--- config.mk ---
export PLATFORM = ihp-sg13g2
export DESIGN_NAME = user_port_arbiter
export DESIGN_NICKNAME = d
export VERILOG_FILES = /design/src/rtl/user_arb_pkg.sv /design/src/rtl/user_port_arbiter_rr_pick.sv /design/src/rtl/user_port_arbiter.sv
export SDC_FILE = /design/constraint.sdc
export NUM_CORES = 1
export LEC_CHECK = 0
export BUFFER_PORTS_ARGS = -buffer_cell sg13g2_buf_4
export CELL_PAD_IN_SITES_DETAIL_PLACEMENT = 1
export CELL_PAD_IN_SITES_GLOBAL_PLACEMENT = 2
export CORE_MARGIN = 25
export CORE_UTILIZATION = 29
export DETAILED_ROUTE_END_ITERATION = 10
export GPL_TIMING_DRIVEN = 0
export PLACE_DENSITY_LB_ADDON = 0.15
export SYNTH_ARGS = -nofsm -noshare
export SYNTH_HDL_FRONTEND = slang
export SYNTH_SLANG_ARGS = --single-unit
--- constraint.sdc ---
create_clock -name clk_user -period 1.3 [get_ports clk_user]
set_clock_uncertainty 0.1 [all_clocks]
set_input_delay 0.065 -clock clk_user [delete_from_list [all_inputs] [get_ports clk_user]]
set_output_delay 0.065 -clock clk_user [all_outputs]
set_load 0.005 [all_outputs]
--- src/rtl/user_arb_pkg.sv ---
// Shared types and helpers for the user-side port arbiter.
// Holds the arbitration state encoding, the statistics counter width
// and the round-robin pointer advance rule.
package user_arb_pkg;

    typedef enum logic {
        ARB_IDLE  = 1'b0,
        ARB_GRANT = 1'b1
    } arb_state_t;

    localparam int STAT_BITS = 16;

    // Pointer moves to the requester just after the one released, wrapping at num_req.
    function automatic int rr_next(input int grant, input int num_req);
        return (grant + 1 >= num_req) ? 0 : grant + 1;
    endfunction

endpackage

--- src/rtl/user_port_arbiter_rr_pick.sv ---
// Round-robin priority picker: first set request at or after rr_ptr, wrapping upward.
// Latency: purely combinational, zero cycles.
// Backpressure: none; the caller decides when the pick is consumed.
module rr_pick #(
    parameter int NUM_REQ  = 2,
    parameter int REQ_BITS = 4
) (
    input  logic [NUM_REQ-1:0]  req,
    input  logic [REQ_BITS-1:0] rr_ptr,
    output logic                found,
    output logic [REQ_BITS-1:0] index
);

    logic [NUM_REQ-1:0] req_rot;

    // Rotate so that bit 0 is the requester at rr_ptr, bit i the one i places above it.
    assign req_rot = NUM_REQ'({req, req} >> rr_ptr);

    // Lowest set bit of the rotated vector wins; walking downward lets it overwrite the rest.
    always_comb begin
        found = 1'b0;
        index = '0;
        for (int i = NUM_REQ - 1; i >= 0; i--) begin
            if (req_rot[i]) begin
                found = 1'b1;
                index = REQ_BITS'((int'(rr_ptr) + i) % NUM_REQ);
            end
        end
    end

endmodule

--- src/rtl/user_port_arbiter.sv ---
// Round-robin burst arbiter merging NUM_REQ user streams onto one port; ARB_STATS_EN adds stat_words.
// Latency: one cycle from accepted requester word to dout/vld_out; one bubble cycle per grant.
// Backpressure: ack_req to the granted requester only while the output stage is empty or draining.
module user_port_arbiter
    import user_arb_pkg::*;
#(
    parameter int PAYLOAD_BITS = 32,
    parameter int NUM_REQ      = 2,
    parameter int REQ_BITS     = 4,
    parameter int BURST_LEN    = 16
) (
    input  logic                            clk_user,
    input  logic                            reset,
    input  logic [NUM_REQ*PAYLOAD_BITS-1:0] din_req,
    input  logic [NUM_REQ-1:0]              vld_req,
    output logic [NUM_REQ-1:0]              ack_req,
    output logic [PAYLOAD_BITS-1:0]         dout,
    output logic [REQ_BITS-1:0]             dout_src,
    output logic                            vld_out,
    input  logic                            ack_in
`ifdef ARB_STATS_EN
    ,
    output logic [NUM_REQ*STAT_BITS-1:0]    stat_words
`endif
);

    localparam int CNT_BITS = $clog2(BURST_LEN + 1);

    arb_state_t              state;
    arb_state_t              state_nxt;
    logic [REQ_BITS-1:0]     grant;
    logic [REQ_BITS-1:0]     rr_ptr;
    logic [REQ_BITS-1:0]     pick_idx;
    logic                    pick_found;
    logic [CNT_BITS-1:0]     burst_cnt;
    logic [PAYLOAD_BITS-1:0] out_data;
    logic [PAYLOAD_BITS-1:0] grant_dat;
    logic [REQ_BITS-1:0]     out_src;
    logic                    vld_out_r;
    logic                    out_free;
    logic                    grant_vld;
    logic                    accept;
    logic                    grant_done;
    logic [NUM_REQ-1:0]      grant_oh;

    rr_pick #(
        .NUM_REQ  (NUM_REQ),
        .REQ_BITS (REQ_BITS)
    ) u_pick (
        .req    (vld_req),
        .rr_ptr (rr_ptr),
        .found  (pick_found),
        .index  (pick_idx)
    );

    assign grant_oh  = NUM_REQ'(1) << grant;
    assign grant_vld = |(vld_req & grant_oh);
    // Stage can take a word when empty or when its current word leaves this cycle.
    assign out_free  = !vld_out_r || ack_in;

    // Select the granted requester's word from the flat input bus.
    always_comb begin
        grant_dat = '0;
        for (int i = 0; i < NUM_REQ; i++) begin
            if (grant == REQ_BITS'(i)) begin
                grant_dat = din_req[i*PAYLOAD_BITS +: PAYLOAD_BITS];
            end
        end
    end

    // Next state, requester acks and grant release.
    always_comb begin
        state_nxt  = state;
        ack_req    = '0;
        accept     = 1'b0;
        grant_done = 1'b0;
        case (state)
            ARB_IDLE: begin
                if (pick_found) begin
                    state_nxt = ARB_GRANT;
                end
            end
            ARB_GRANT: begin
                ack_req    = out_free ? grant_oh : '0;
                accept     = grant_vld && out_free;
                grant_done = !grant_vld ||
                             (accept && burst_cnt == CNT_BITS'(BURST_LEN - 1));
                if (grant_done) begin
                    state_nxt = ARB_IDLE;
                end
            end
            default: state_nxt = ARB_IDLE;
        endcase
    end

    // State register.
    always_ff @(posedge clk_user or negedge reset) begin
        if (!reset) begin
            state <= ARB_IDLE;
        end else begin
            state <= state_nxt;
        end
    end

    // Grant capture, burst length tracking and round-robin pointer advance.
    always_ff @(posedge clk_user or negedge reset) begin
        if (!reset) begin
            grant     <= '0;
            burst_cnt <= '0;
            rr_ptr    <= '0;
        end else if (state == ARB_IDLE) begin
            if (pick_found) begin
                grant     <= pick_idx;
                burst_cnt <= '0;
            end
        end else begin
            if (accept) begin
                burst_cnt <= burst_cnt + 1'b1;
            end
            if (grant_done) begin
                rr_ptr <= REQ_BITS'(rr_next(int'(grant), NUM_REQ));
            end
        end
    end

    // Registered output stage: load on accept, empty when drained without a refill.
    always_ff @(posedge clk_user or negedge reset) begin
        if (!reset) begin
            out_data  <= '0;
            out_src   <= '0;
            vld_out_r <= 1'b0;
        end else if (accept) begin
            out_data  <= grant_dat;
            out_src   <= grant;
            vld_out_r <= 1'b1;
        end else if (ack_in) begin
            vld_out_r <= 1'b0;
        end
    end

    assign dout     = out_data;
    assign dout_src = out_src;
    assign vld_out  = vld_out_r;

`ifdef ARB_STATS_EN
    logic [NUM_REQ-1:0][STAT_BITS-1:0] stat_cnt;

    // One saturating accepted-word counter per requester, cleared only by reset.
    always_ff @(posedge clk_user or negedge reset) begin
        if (!reset) begin
            stat_cnt <= '0;
        end else if (accept) begin
            for (int i = 0; i < NUM_REQ; i++) begin
                if (grant == REQ_BITS'(i) && stat_cnt[i] != {STAT_BITS{1'b1}}) begin
                    stat_cnt[i] <= stat_cnt[i] + 1'b1;
                end
            end
        end
    end

    assign stat_words = stat_cnt;
`endif

endmodule

==> results of run 1 <==
[repair_timing]
action / CTS / global route
hold buffers: 65 / 0
hold endpoints to repair: 36 / 0
gates resized for setup: 12 / 12
setup buffers: 2 / 2
setup endpoints to repair: 34 / 32
[state kept, by name (all words and copies together) (netlist names)]
register   flops
grant          1
burst_cnt      5
dout_src       1
state          1
vld_out        1
rr_ptr         1
dout          32
[path summary, 6_finish.rpt]
path	from	to	cells past startpoint	slack [ns]
max in group asynchronous	reset	burst_cnt[2]$_DFFE_PN0P_	3	0.67
hold reg to reg	dout[9]$_DFFE_PN0P_	dout[9]$_DFFE_PN0P_	2	0.19
setup reg to reg	grant[0]$_DFFE_PN0P_	dout[27]$_DFFE_PN0P_	8	0.07
setup / recovery	grant[0]$_DFFE_PN0P_	dout[27]$_DFFE_PN0P_	8	0.07
min in group asynchronous	reset	dout[28]$_DFFE_PN0P_	2	0.07
hold / removal	vld_req[0]	dout_src[0]$_DFFE_PN0P_	4	0.007
[cell usage after synthesis (all sizes together)]
| library cell | count |
|---|---|
| a21oi | 39 |
| xor2 | 1 |
| a21o | 3 |
| inv | 4 |
| or2 | 3 |
| nor2 | 5 |
| nor3 | 2 |
| and2 | 32 |
| nand2 | 38 |
| nand2b | 3 |
| nand3 | 4 |
| mux2 | 2 |
| a22oi | 1 |
| nor2b | 1 |
| buf | 18 |
| o21ai | 36 |
| dfrbpq | 42 |
| nand4 | 3 |
| tielo | 1 |
[power by group through the flow]
stage	registers, mW	clock network, mW	logic [mW]
CTS	2.71	0.587	2.06
global route	2.75	0.644	2.30
floorplan	2.68	0	0.775
detailed placement	2.73	0	1.87
global placement	2.71	0	1.78
finish	2.71	0.572	2.06
[through the flow]
stage                     hold WS (ns)  utilization
final                          0.00673        0.546
after global routing           0.00120        0.546
after global placement           0.174        0.427
after floorplan                 0.0620            -
after CTS                     0.000272        0.541
after detailed placement         0.178        0.439
[cell families after synthesis]
kind of cell,Yosys count
simple gates,91
compound gates,79
flops,42
buf+inv,22
mux,2
xor+xnor,1
other cells,1
[layout make-up]
cell class | instances | area (µm²) | share of cell area
repair buffers | 195 | 2840 | 0.415
flip-flops and latches | 42 | 2060 | 0.301
multi-input cells | 173 | 1540 | 0.225
plain buffers | 18 | 191 | 0.0279
clock buffers | 9 | 131 | 0.0191
clock inverters | 6 | 32.7 | 0.00478
inverters | 4 | 21.8 | 0.00318
tie cells | 3 | 21.8 | 0.00318
[critical path, delay by kind of cell (launching register included)]
kind                   cells  cell delay [ns]
flip-flops                 1             0.20
AND/OR/NAND/NOR            1             0.08
multiplexers               1             0.16
AO/OA/AOI/OAI              1             0.09
buffers and inverters      5             0.46
[routing by layer]
layer,GRT usage,vias up,share of wire
Metal5,0,-,0
Metal4,0,0,0.0035
Metal3,0.104,10,0.45
Metal2,0.158,1028,0.55
Metal1,-,1251,-
==> metrics, run 1 <==
status finished, final reports clean; Die Ht 165 µm; via count 2289; GPL Wtd Cong 0.533; Tmin final 1.23 ns; crit-path max cell delay 0.20 ns; Crit Path Max Fanout 8; full die area 27100 µm²; library cells used by synthesis 23; clock network power share 0.107; vias per cell 5.09; First-pass DRT Iterations 4; Metal2 WL 6890 µm; post-DP HPWL 9620 µm; largest family of logic cells by synthesized area simple AND/OR/NAND/NOR gates; Clock Tree Buf Depth 2; Post-DP Area 5500 µm²; syn avg cell area 16.0 µm²; Routed Antenna Nets 0; worst vdd ir 8460 µV; most frequent cells in the layout buf_4, dlygate4sd3_1, dfrbpq_1; Sw Share 0.263; DR WL/cell 28.0 µm; pins over their fanout limit 0; Lkg Pwr 385 nW; IO Pins 108; post-route cell area 6840 µm²; Synth-to-Final Area Change 79.1%; global route overflow 0; # clock sinks 42; CP Cell Sequence mux2_2 > nand3_1 > buf_2 > buf_8 > buf_4 > buf_8 > buf_4 > o21ai_1; kind of critical path register to register; pwr dens 781 nW/µm²; wirelength, routed 12600 µm; Initial DRC Count 126; Setup TNS 0 ns; worst setup margin 0.0682 ns; simple-gate area share of the yosys netlist 0.199; fin nets 515; starting utilization of the core area 0.305; Seq/Total Area, Yosys 0.539; clk root buf buf_4; Worst-path clk slew 0.05 ns; top post-synthesis cells by area dfrbpq_1, a21oi_1, o21ai_1, and2_1, nand2_1; CTS buffer count 9; CP arrival 1.23 ns; DR WL Metal3 5650 µm; XOR/XNOR Fraction of Synth Area 0.00380; Logic pwr share 0.385; Final Total Pwr 5.34 mW; worst-margin pin slew 0.256 ns; CP max-delay cell dfrbpq_2; first-pass GRT wire length 18600 µm; number of setup violations in the final report 0; leading cell type in the layout, fill and taps excluded buf_4; Metal4 wire len 44 µm; Mapped Cells 238; Max-slew headroom 0.898; Cell Int Power 3.93 mW; sequential cell fraction of total power 0.508; Filler cells 827; synthesized cell area 3820 µm²; FP Rows 29; PortBufs 104; Compound-Gate Fraction of Synth Area 0.191; Core Footprint 12500 µm²; Worst EP required 1.30 ns; Worst setup EP type register; fraction of layout cells with a size suffix above 1 0.311; Clk Latency, worst-skew pair 0.23 ns; largest net degree at the start of global routing 9; All-Layer GR Usage 0.0641; vias in the first global route 2579; part of the cycle the worst path needs 0.948; # H-tree levels 3; post-synth top area cell dfrbpq_1; CP Launch Type register; HP Class input pin to register; Yosys reg bits 42; max-slew violations 0; TritonCTS clock tree done; count of non-filler cells in the finished layout 450; initial antenna violation count 0; multiplexer area fraction after synthesis 0.00998; antenna cells 0; Yosys top cell area share 0.539; # Taps 0; Max-Cap Viols 0; maximum operating frequency 812 MHz; Fin. Hold Viols 0; Place WS -0.246 ns; Placed Cells 366; # DRC 0; sw power 1.41 mW; Die X 165 µm; Yosys warnings 1
Note: power is estimated with default switching activity, not from simulation.
==> inputs of run 2 (changes only) <==
CAP_MARGIN = 20   (was unset)
CORE_UTILIZATION = 31   (was 29)
clock period = 1.6 ns   (was 1.3 ns; I/O delays follow)
==> run 2 against run 1 <==
Net effect:
- count of clock-buffer cells in the layout stayed put
- cell area decreased by 4.1%
- non-clock buffer count is 15 lower
- cell count down 3.3%
- largest cell class unchanged
==> metrics, run 2 (synthesis gave the netlist of run 1 again) <==
IO Pins 108 (unchanged); Synth-to-Final Area Change 71.7%; Clock Tree Buf Depth 2 (unchanged); Die X 161 µm (-2.3%); unrepaired setup endpoints after global routing false; CP Launch Type input pin; Final Total Pwr 4.31 mW (-19%); # Taps 0 (unchanged); Post-DP Area 5500 µm² (unchanged); count of non-filler cells in the finished layout 435 (-3.3%); First-pass DRT Iterations 3 (-1); # DRC 0 (unchanged); crit-path max cell delay 0.36 ns (+0.16 ns); Crit Path Max Fanout 8 (unchanged); kind of critical path input pin to register; CP arrival 1.49 ns (+0.26 ns); worst setup margin 0.114 ns (+0.0453 ns); leading cell type in the layout, fill and taps excluded buf_4; vias per cell 5.24 (+3.1%); most frequent cells in the layout buf_4, dlygate4sd3_1, dfrbpq_1; fin nets 500 (-2.9%); CTS buffer count 9 (unchanged); global route overflow 0 (unchanged); Max-Cap Viols 0 (unchanged); CP max-delay cell dlygate4sd3_1; wirelength, routed 12400 µm (-1.1%); largest net degree at the start of global routing 9 (unchanged); pwr dens 657 nW/µm² (-16%); first-pass GRT wire length 18400 µm (-1.2%); maximum operating frequency 673 MHz; DR WL/cell 28.6 µm (+2.3%); post-CTS setup buffers 0 (-2); # clock sinks 42 (unchanged); Initial DRC Count 120 (-4.8%); post-route cell area 6560 µm² (-4.1%); PortBufs 104 (unchanged); worst hold margin 0.00881 ns (+0.00208 ns); clk root buf buf_4; Setup TNS 0 ns (unchanged); post-DP HPWL 9520 µm (-0.95%); Routed Antenna Nets 0 (unchanged); Clk Latency, worst-skew pair 0.23 ns (about the same); Placed Cells 366 (unchanged); Core Util, Final 0.561 (+0.0151); Max-slew headroom 0.901 (+0.00290); Worst-path clk slew 0.05 ns (about the same); max reg flops 32 (unchanged); Place WS 0.0560 ns (+0.302 ns); Lkg Pwr 345 nW (-10%); Die Ht 161 µm (-2.3%); # H-tree levels 3 (unchanged); HP Class input pin to register; initial antenna violation count 0 (unchanged); TritonCTS clock tree done; Core Footprint 11700 µm² (-6.7%); Fin. Hold Viols 0 (unchanged); max-slew violations 0 (unchanged); pins over their fanout limit 0 (unchanged); worst vdd ir 7980 µV (-5.7%); fraction of layout cells with a size suffix above 1 0.297 (-0.0146); via count 2281 (-0.35%); Worst setup EP type register; antenna cells 0 (unchanged); full die area 25900 µm² (-4.5%); part of the cycle the worst path needs 0.929; Worst EP required 1.60 ns (+0.30 ns); Tmin final 1.49 ns; status finished, final reports clean; worst-margin pin slew 0.249 ns (-0.00727 ns); FP Rows 28 (-3.4%); number of setup violations in the final report 0 (unchanged); starting utilization of the core area 0.327 (+0.0219); GPL Wtd Cong 0.544 (+2.1%); CP Cell Sequence dlygate4sd3_1 > buf_4 > mux2_2 > nand3_1 > buf_2 > buf_8 > buf_2 > buf_8 > buf_1 > o21ai_1; All-Layer GR Usage 0.0648 (+0.000626); vias in the first global route 2518 (-2.4%)
run 2: cell count changes in the layout (fill, tap and decap cells not counted), sizes merged:
cell,change
dlygate4sd3,-11
buf,-4
run 2: worst max-delay path: cells and delay by family:
family                 cells  cell delay, ns
buffers and inverters      7            1.06
AO/OA/AOI/OAI              1            0.12
AND/OR/NAND/NOR            1            0.09
multiplexers               1            0.14
run 2: metal layers:
metal	wire (µm)	part of all wire	GRT usage	vias to the layer above
Metal3	5580	0.45	0.105	0
Metal5	0	0	0	-
Metal1	-	-	-	1224
Metal2	6860	0.55	0.161	1057
Metal4	0	0	0	0
run 2: timing repair:
action / 4_1_cts / 5_1_grt
resized for setup: 0 / 5
endpoints found under the hold margin: 36 / 2
setup endpoints to repair: 0 / 16
hold buffers: 52 / 2
run 2: layout make-up:
type,instances,area [µm²]
Multi-Input combinational cell,173,1540
Clock inverter,6,32.7
Timing Repair Buffer,180,2560
Fill cell,761,5130
Sequential cell,42,2060
Buffer,18,191
Inverter,4,21.8
Tie cell,3,21.8
Clock buffer,9,131
run 2: report_power, final:
group	total (mW)	internal, mW	switching [mW]
Clock	0.476	0.218	0.258
Sequential	2.19	2.02	0.169
Combinational	1.64	0.922	0.717
run 2: path summary, 6_finish.rpt:
| kind | slack (ns) | cells after the start | end | startpoint |
|---|---|---|---|---|
| hold / removal | 0.009 | 4 | dout[21]$_DFFE_PN0P_ | din_req[53] |
| max in group asynchronous | 0.98 | 3 | dout[25]$_DFFE_PN0P_ | reset |
| setup reg to reg | 0.18 | 8 | dout[25]$_DFFE_PN0P_ | grant[0]$_DFFE_PN0P_ |
| setup / recovery | 0.11 | 10 | dout[25]$_DFFE_PN0P_ | vld_req[1] |
| hold reg to reg | 0.19 | 2 | dout[3]$_DFFE_PN0P_ | dout[3]$_DFFE_PN0P_ |
| min in group asynchronous | 0.10 | 2 | dout[5]$_DFFE_PN0P_ | reset |
==> inputs of run 3 (changes only) <==
CORE_MARGIN = 35   (was 25)
TNS_END_PERCENT = 10   (was unset)
==> run 3 against run 2 <==
Net effect:
- die area is 26% higher
- via count is 0.66% lower
- power is 0.72% higher
- critical path depth stayed put
- count of clock-buffer cells in the layout stayed put
- sequential cell count stayed put
- register-to-register slack worse by 0.04 ns
- wire length is 10% higher
- clock power hardly changed
- sequential share of layout area hardly changed
==> metrics, run 3 (synthesis gave the netlist of run 1 again) <==
status finished, final reports clean; part of the cycle the worst path needs 0.944 (+0.0152); maximum operating frequency 662 MHz (-1.6%); # DRC 0 (unchanged); # Taps 0 (unchanged); crit path launch vld_req[1]; max reg flops 32 (unchanged); Post-DP Area 5500 µm² (unchanged); pins over their fanout limit 0 (unchanged); CP Cell Sequence dlygate4sd3_1 > buf_4 > mux2_2 > nand3_1 > buf_2 > buf_8 > buf_2 > buf_8 > buf_1 > o21ai_1; Crit Path Max Fanout 8 (unchanged); Placed Cells 366 (unchanged); first-pass GRT wire length 20400 µm (+11%); PortBufs 104 (unchanged); highest routed layer Metal4; Clock Tree Buf Depth 2 (unchanged); post-DP HPWL 10800 µm (+14%); fin nets 500 (unchanged); Synth-to-Final Area Change 71.7% (about the same); Place WS 0.0208 ns (-0.0353 ns); antenna cells 0 (unchanged); DR WL Metal3 6560 µm (+17%); Metal4 wire len 72 µm (+72 µm); Lkg Pwr 346 nW (+0.21%); Worst EP required 1.60 ns (about the same); All-Layer GR Usage 0.0564 (-0.00835); starting utilization of the core area 0.325 (-0.00141); pwr dens 662 nW/µm² (+0.75%); GPL Wtd Cong 0.562 (+3.4%); CP max-delay cell dlygate4sd3_1; Worst-path clk slew 0.04 ns (about the same); Max-slew headroom 0.897 (-0.00380); full die area 32800 µm² (+26%); global route overflow 0 (unchanged); Routed Antenna Nets 0 (unchanged); vias in the first global route 2585 (+2.7%); CP Launch Type input pin; worst vdd ir 7310 µV (-8.5%); Worst Setup EP dout[22]$_DFFE_PN0P_; DR WL/cell 31.6 µm (+10%); Worst setup EP type register; FP Rows 28 (unchanged); unrepaired setup endpoints after global routing false; Initial DRC Count 91 (-24%); Fin. Hold Viols 0 (unchanged); CP arrival 1.51 ns (+0.02 ns); Setup TNS 0 ns (unchanged); reg2reg start grant[0]$_DFFE_PN0P_; fraction of layout cells with a size suffix above 1 0.294 (-0.00230); largest net degree at the start of global routing 9 (unchanged); leading cell type in the layout, fill and taps excluded buf_4; Clk Latency, worst-skew pair 0.23 ns (about the same); R2R cell count 8 (unchanged); TritonCTS clock tree done; CTS buffer count 9 (unchanged); Reg2Reg Setup Slack 0.14 ns (-0.04 ns); wirelength, routed 13700 µm (+10%); HP Class input pin to register; clk root buf buf_4; Tmin final 1.51 ns (+0.0243 ns); worst setup margin 0.0893 ns (-0.0243 ns); First-pass DRT Iterations 4 (+1); crit-path max cell delay 0.35 ns (about the same); Die X 181 µm (+12%); vias per cell 5.21 (-0.66%); Core Util, Final 0.558 (-0.00258); Die Ht 181 µm (+12%); post-route cell area 6550 µm² (about the same); initial antenna violation count 0 (unchanged); kind of critical path input pin to register; number of setup violations in the final report 0 (unchanged); worst hold margin 0.00533 ns (-0.00347 ns); IO Pins 108 (unchanged); Core Footprint 11700 µm² (+0.43%); worst-margin pin slew 0.258 ns (+0.00952 ns); max-slew violations 0 (unchanged); via count 2266 (-0.66%); most frequent cells in the layout buf_4, dlygate4sd3_1, dfrbpq_1; # clock sinks 42 (unchanged); Final Total Pwr 4.34 mW (+0.72%); # H-tree levels 3 (unchanged); count of non-filler cells in the finished layout 435 (unchanged); Crit Reg-Reg Endpoint dout[22]$_DFFE_PN0P_; Metal2 WL 7110 µm (+3.7%); Max-Cap Viols 0 (unchanged)
-- run 3: how the worst min path moves through the flow --
| stage | startpoint | endpoint | slack [ns] | depth (start not counted) |
|---|---|---|---|---|
| 2_1_floorplan | reset | burst_cnt[0]$_DFFE_PN0P_ | 0.08 | 0 |
| 3_3_place_gp | dout[8]$_DFFE_PN0P_ | dout[8]$_DFFE_PN0P_ | 0.17 | 2 |
| 3_5_place_dp | dout[27]$_DFFE_PN0P_ | dout[27]$_DFFE_PN0P_ | 0.18 | 2 |
| 4_1_cts | vld_req[0] | burst_cnt[2]$_DFFE_PN0P_ | 0.0004 | 4 |
| 5_1_grt | din_req[52] | dout[20]$_DFFE_PN0P_ | 0.0007 | 4 |
| 6_report | din_req[52] | dout[20]$_DFFE_PN0P_ | 0.005 | 4 |
-- run 3: worst max-delay path: cells and delay by family --
family | cells | cell delay (ns)
buffers and inverters | 7 | 1.06
multiplexers | 1 | 0.14
AO/OA/AOI/OAI | 1 | 0.13
AND/OR/NAND/NOR | 1 | 0.09
-- run 3: final cells by class --
cell class	count	area, µm²
fillers	780	5180
repair buffers	180	2560
flip-flops and latches	42	2060
multi-input cells	173	1540
plain buffers	18	191
clock buffers	9	131
clock inverters	6	32.7
inverters	4	21.8
tie cells	3	21.8
-- run 3: repair_timing --
action / 4_1_cts / 5_1_grt
setup endpoints to repair: 0 / 17
hold buffers: 53 / 1
endpoints found under the hold margin: 34 / 1
resized for setup: 0 / 4
setup buffers: 0 / 0
-- run 3: layer usage --
layer | track usage | vias up
Metal5 | 0 | -
Metal1 | - | 1224
Metal3 | 0.0946 | 14
Metal4 | 0 | 0
Metal2 | 0.135 | 1028
-- run 3: power breakdown --
group	switching (mW)	internal (mW)
registers	0.171	2.02
logic	0.747	0.920
clock network	0.259	0.218
total	1.18	3.16
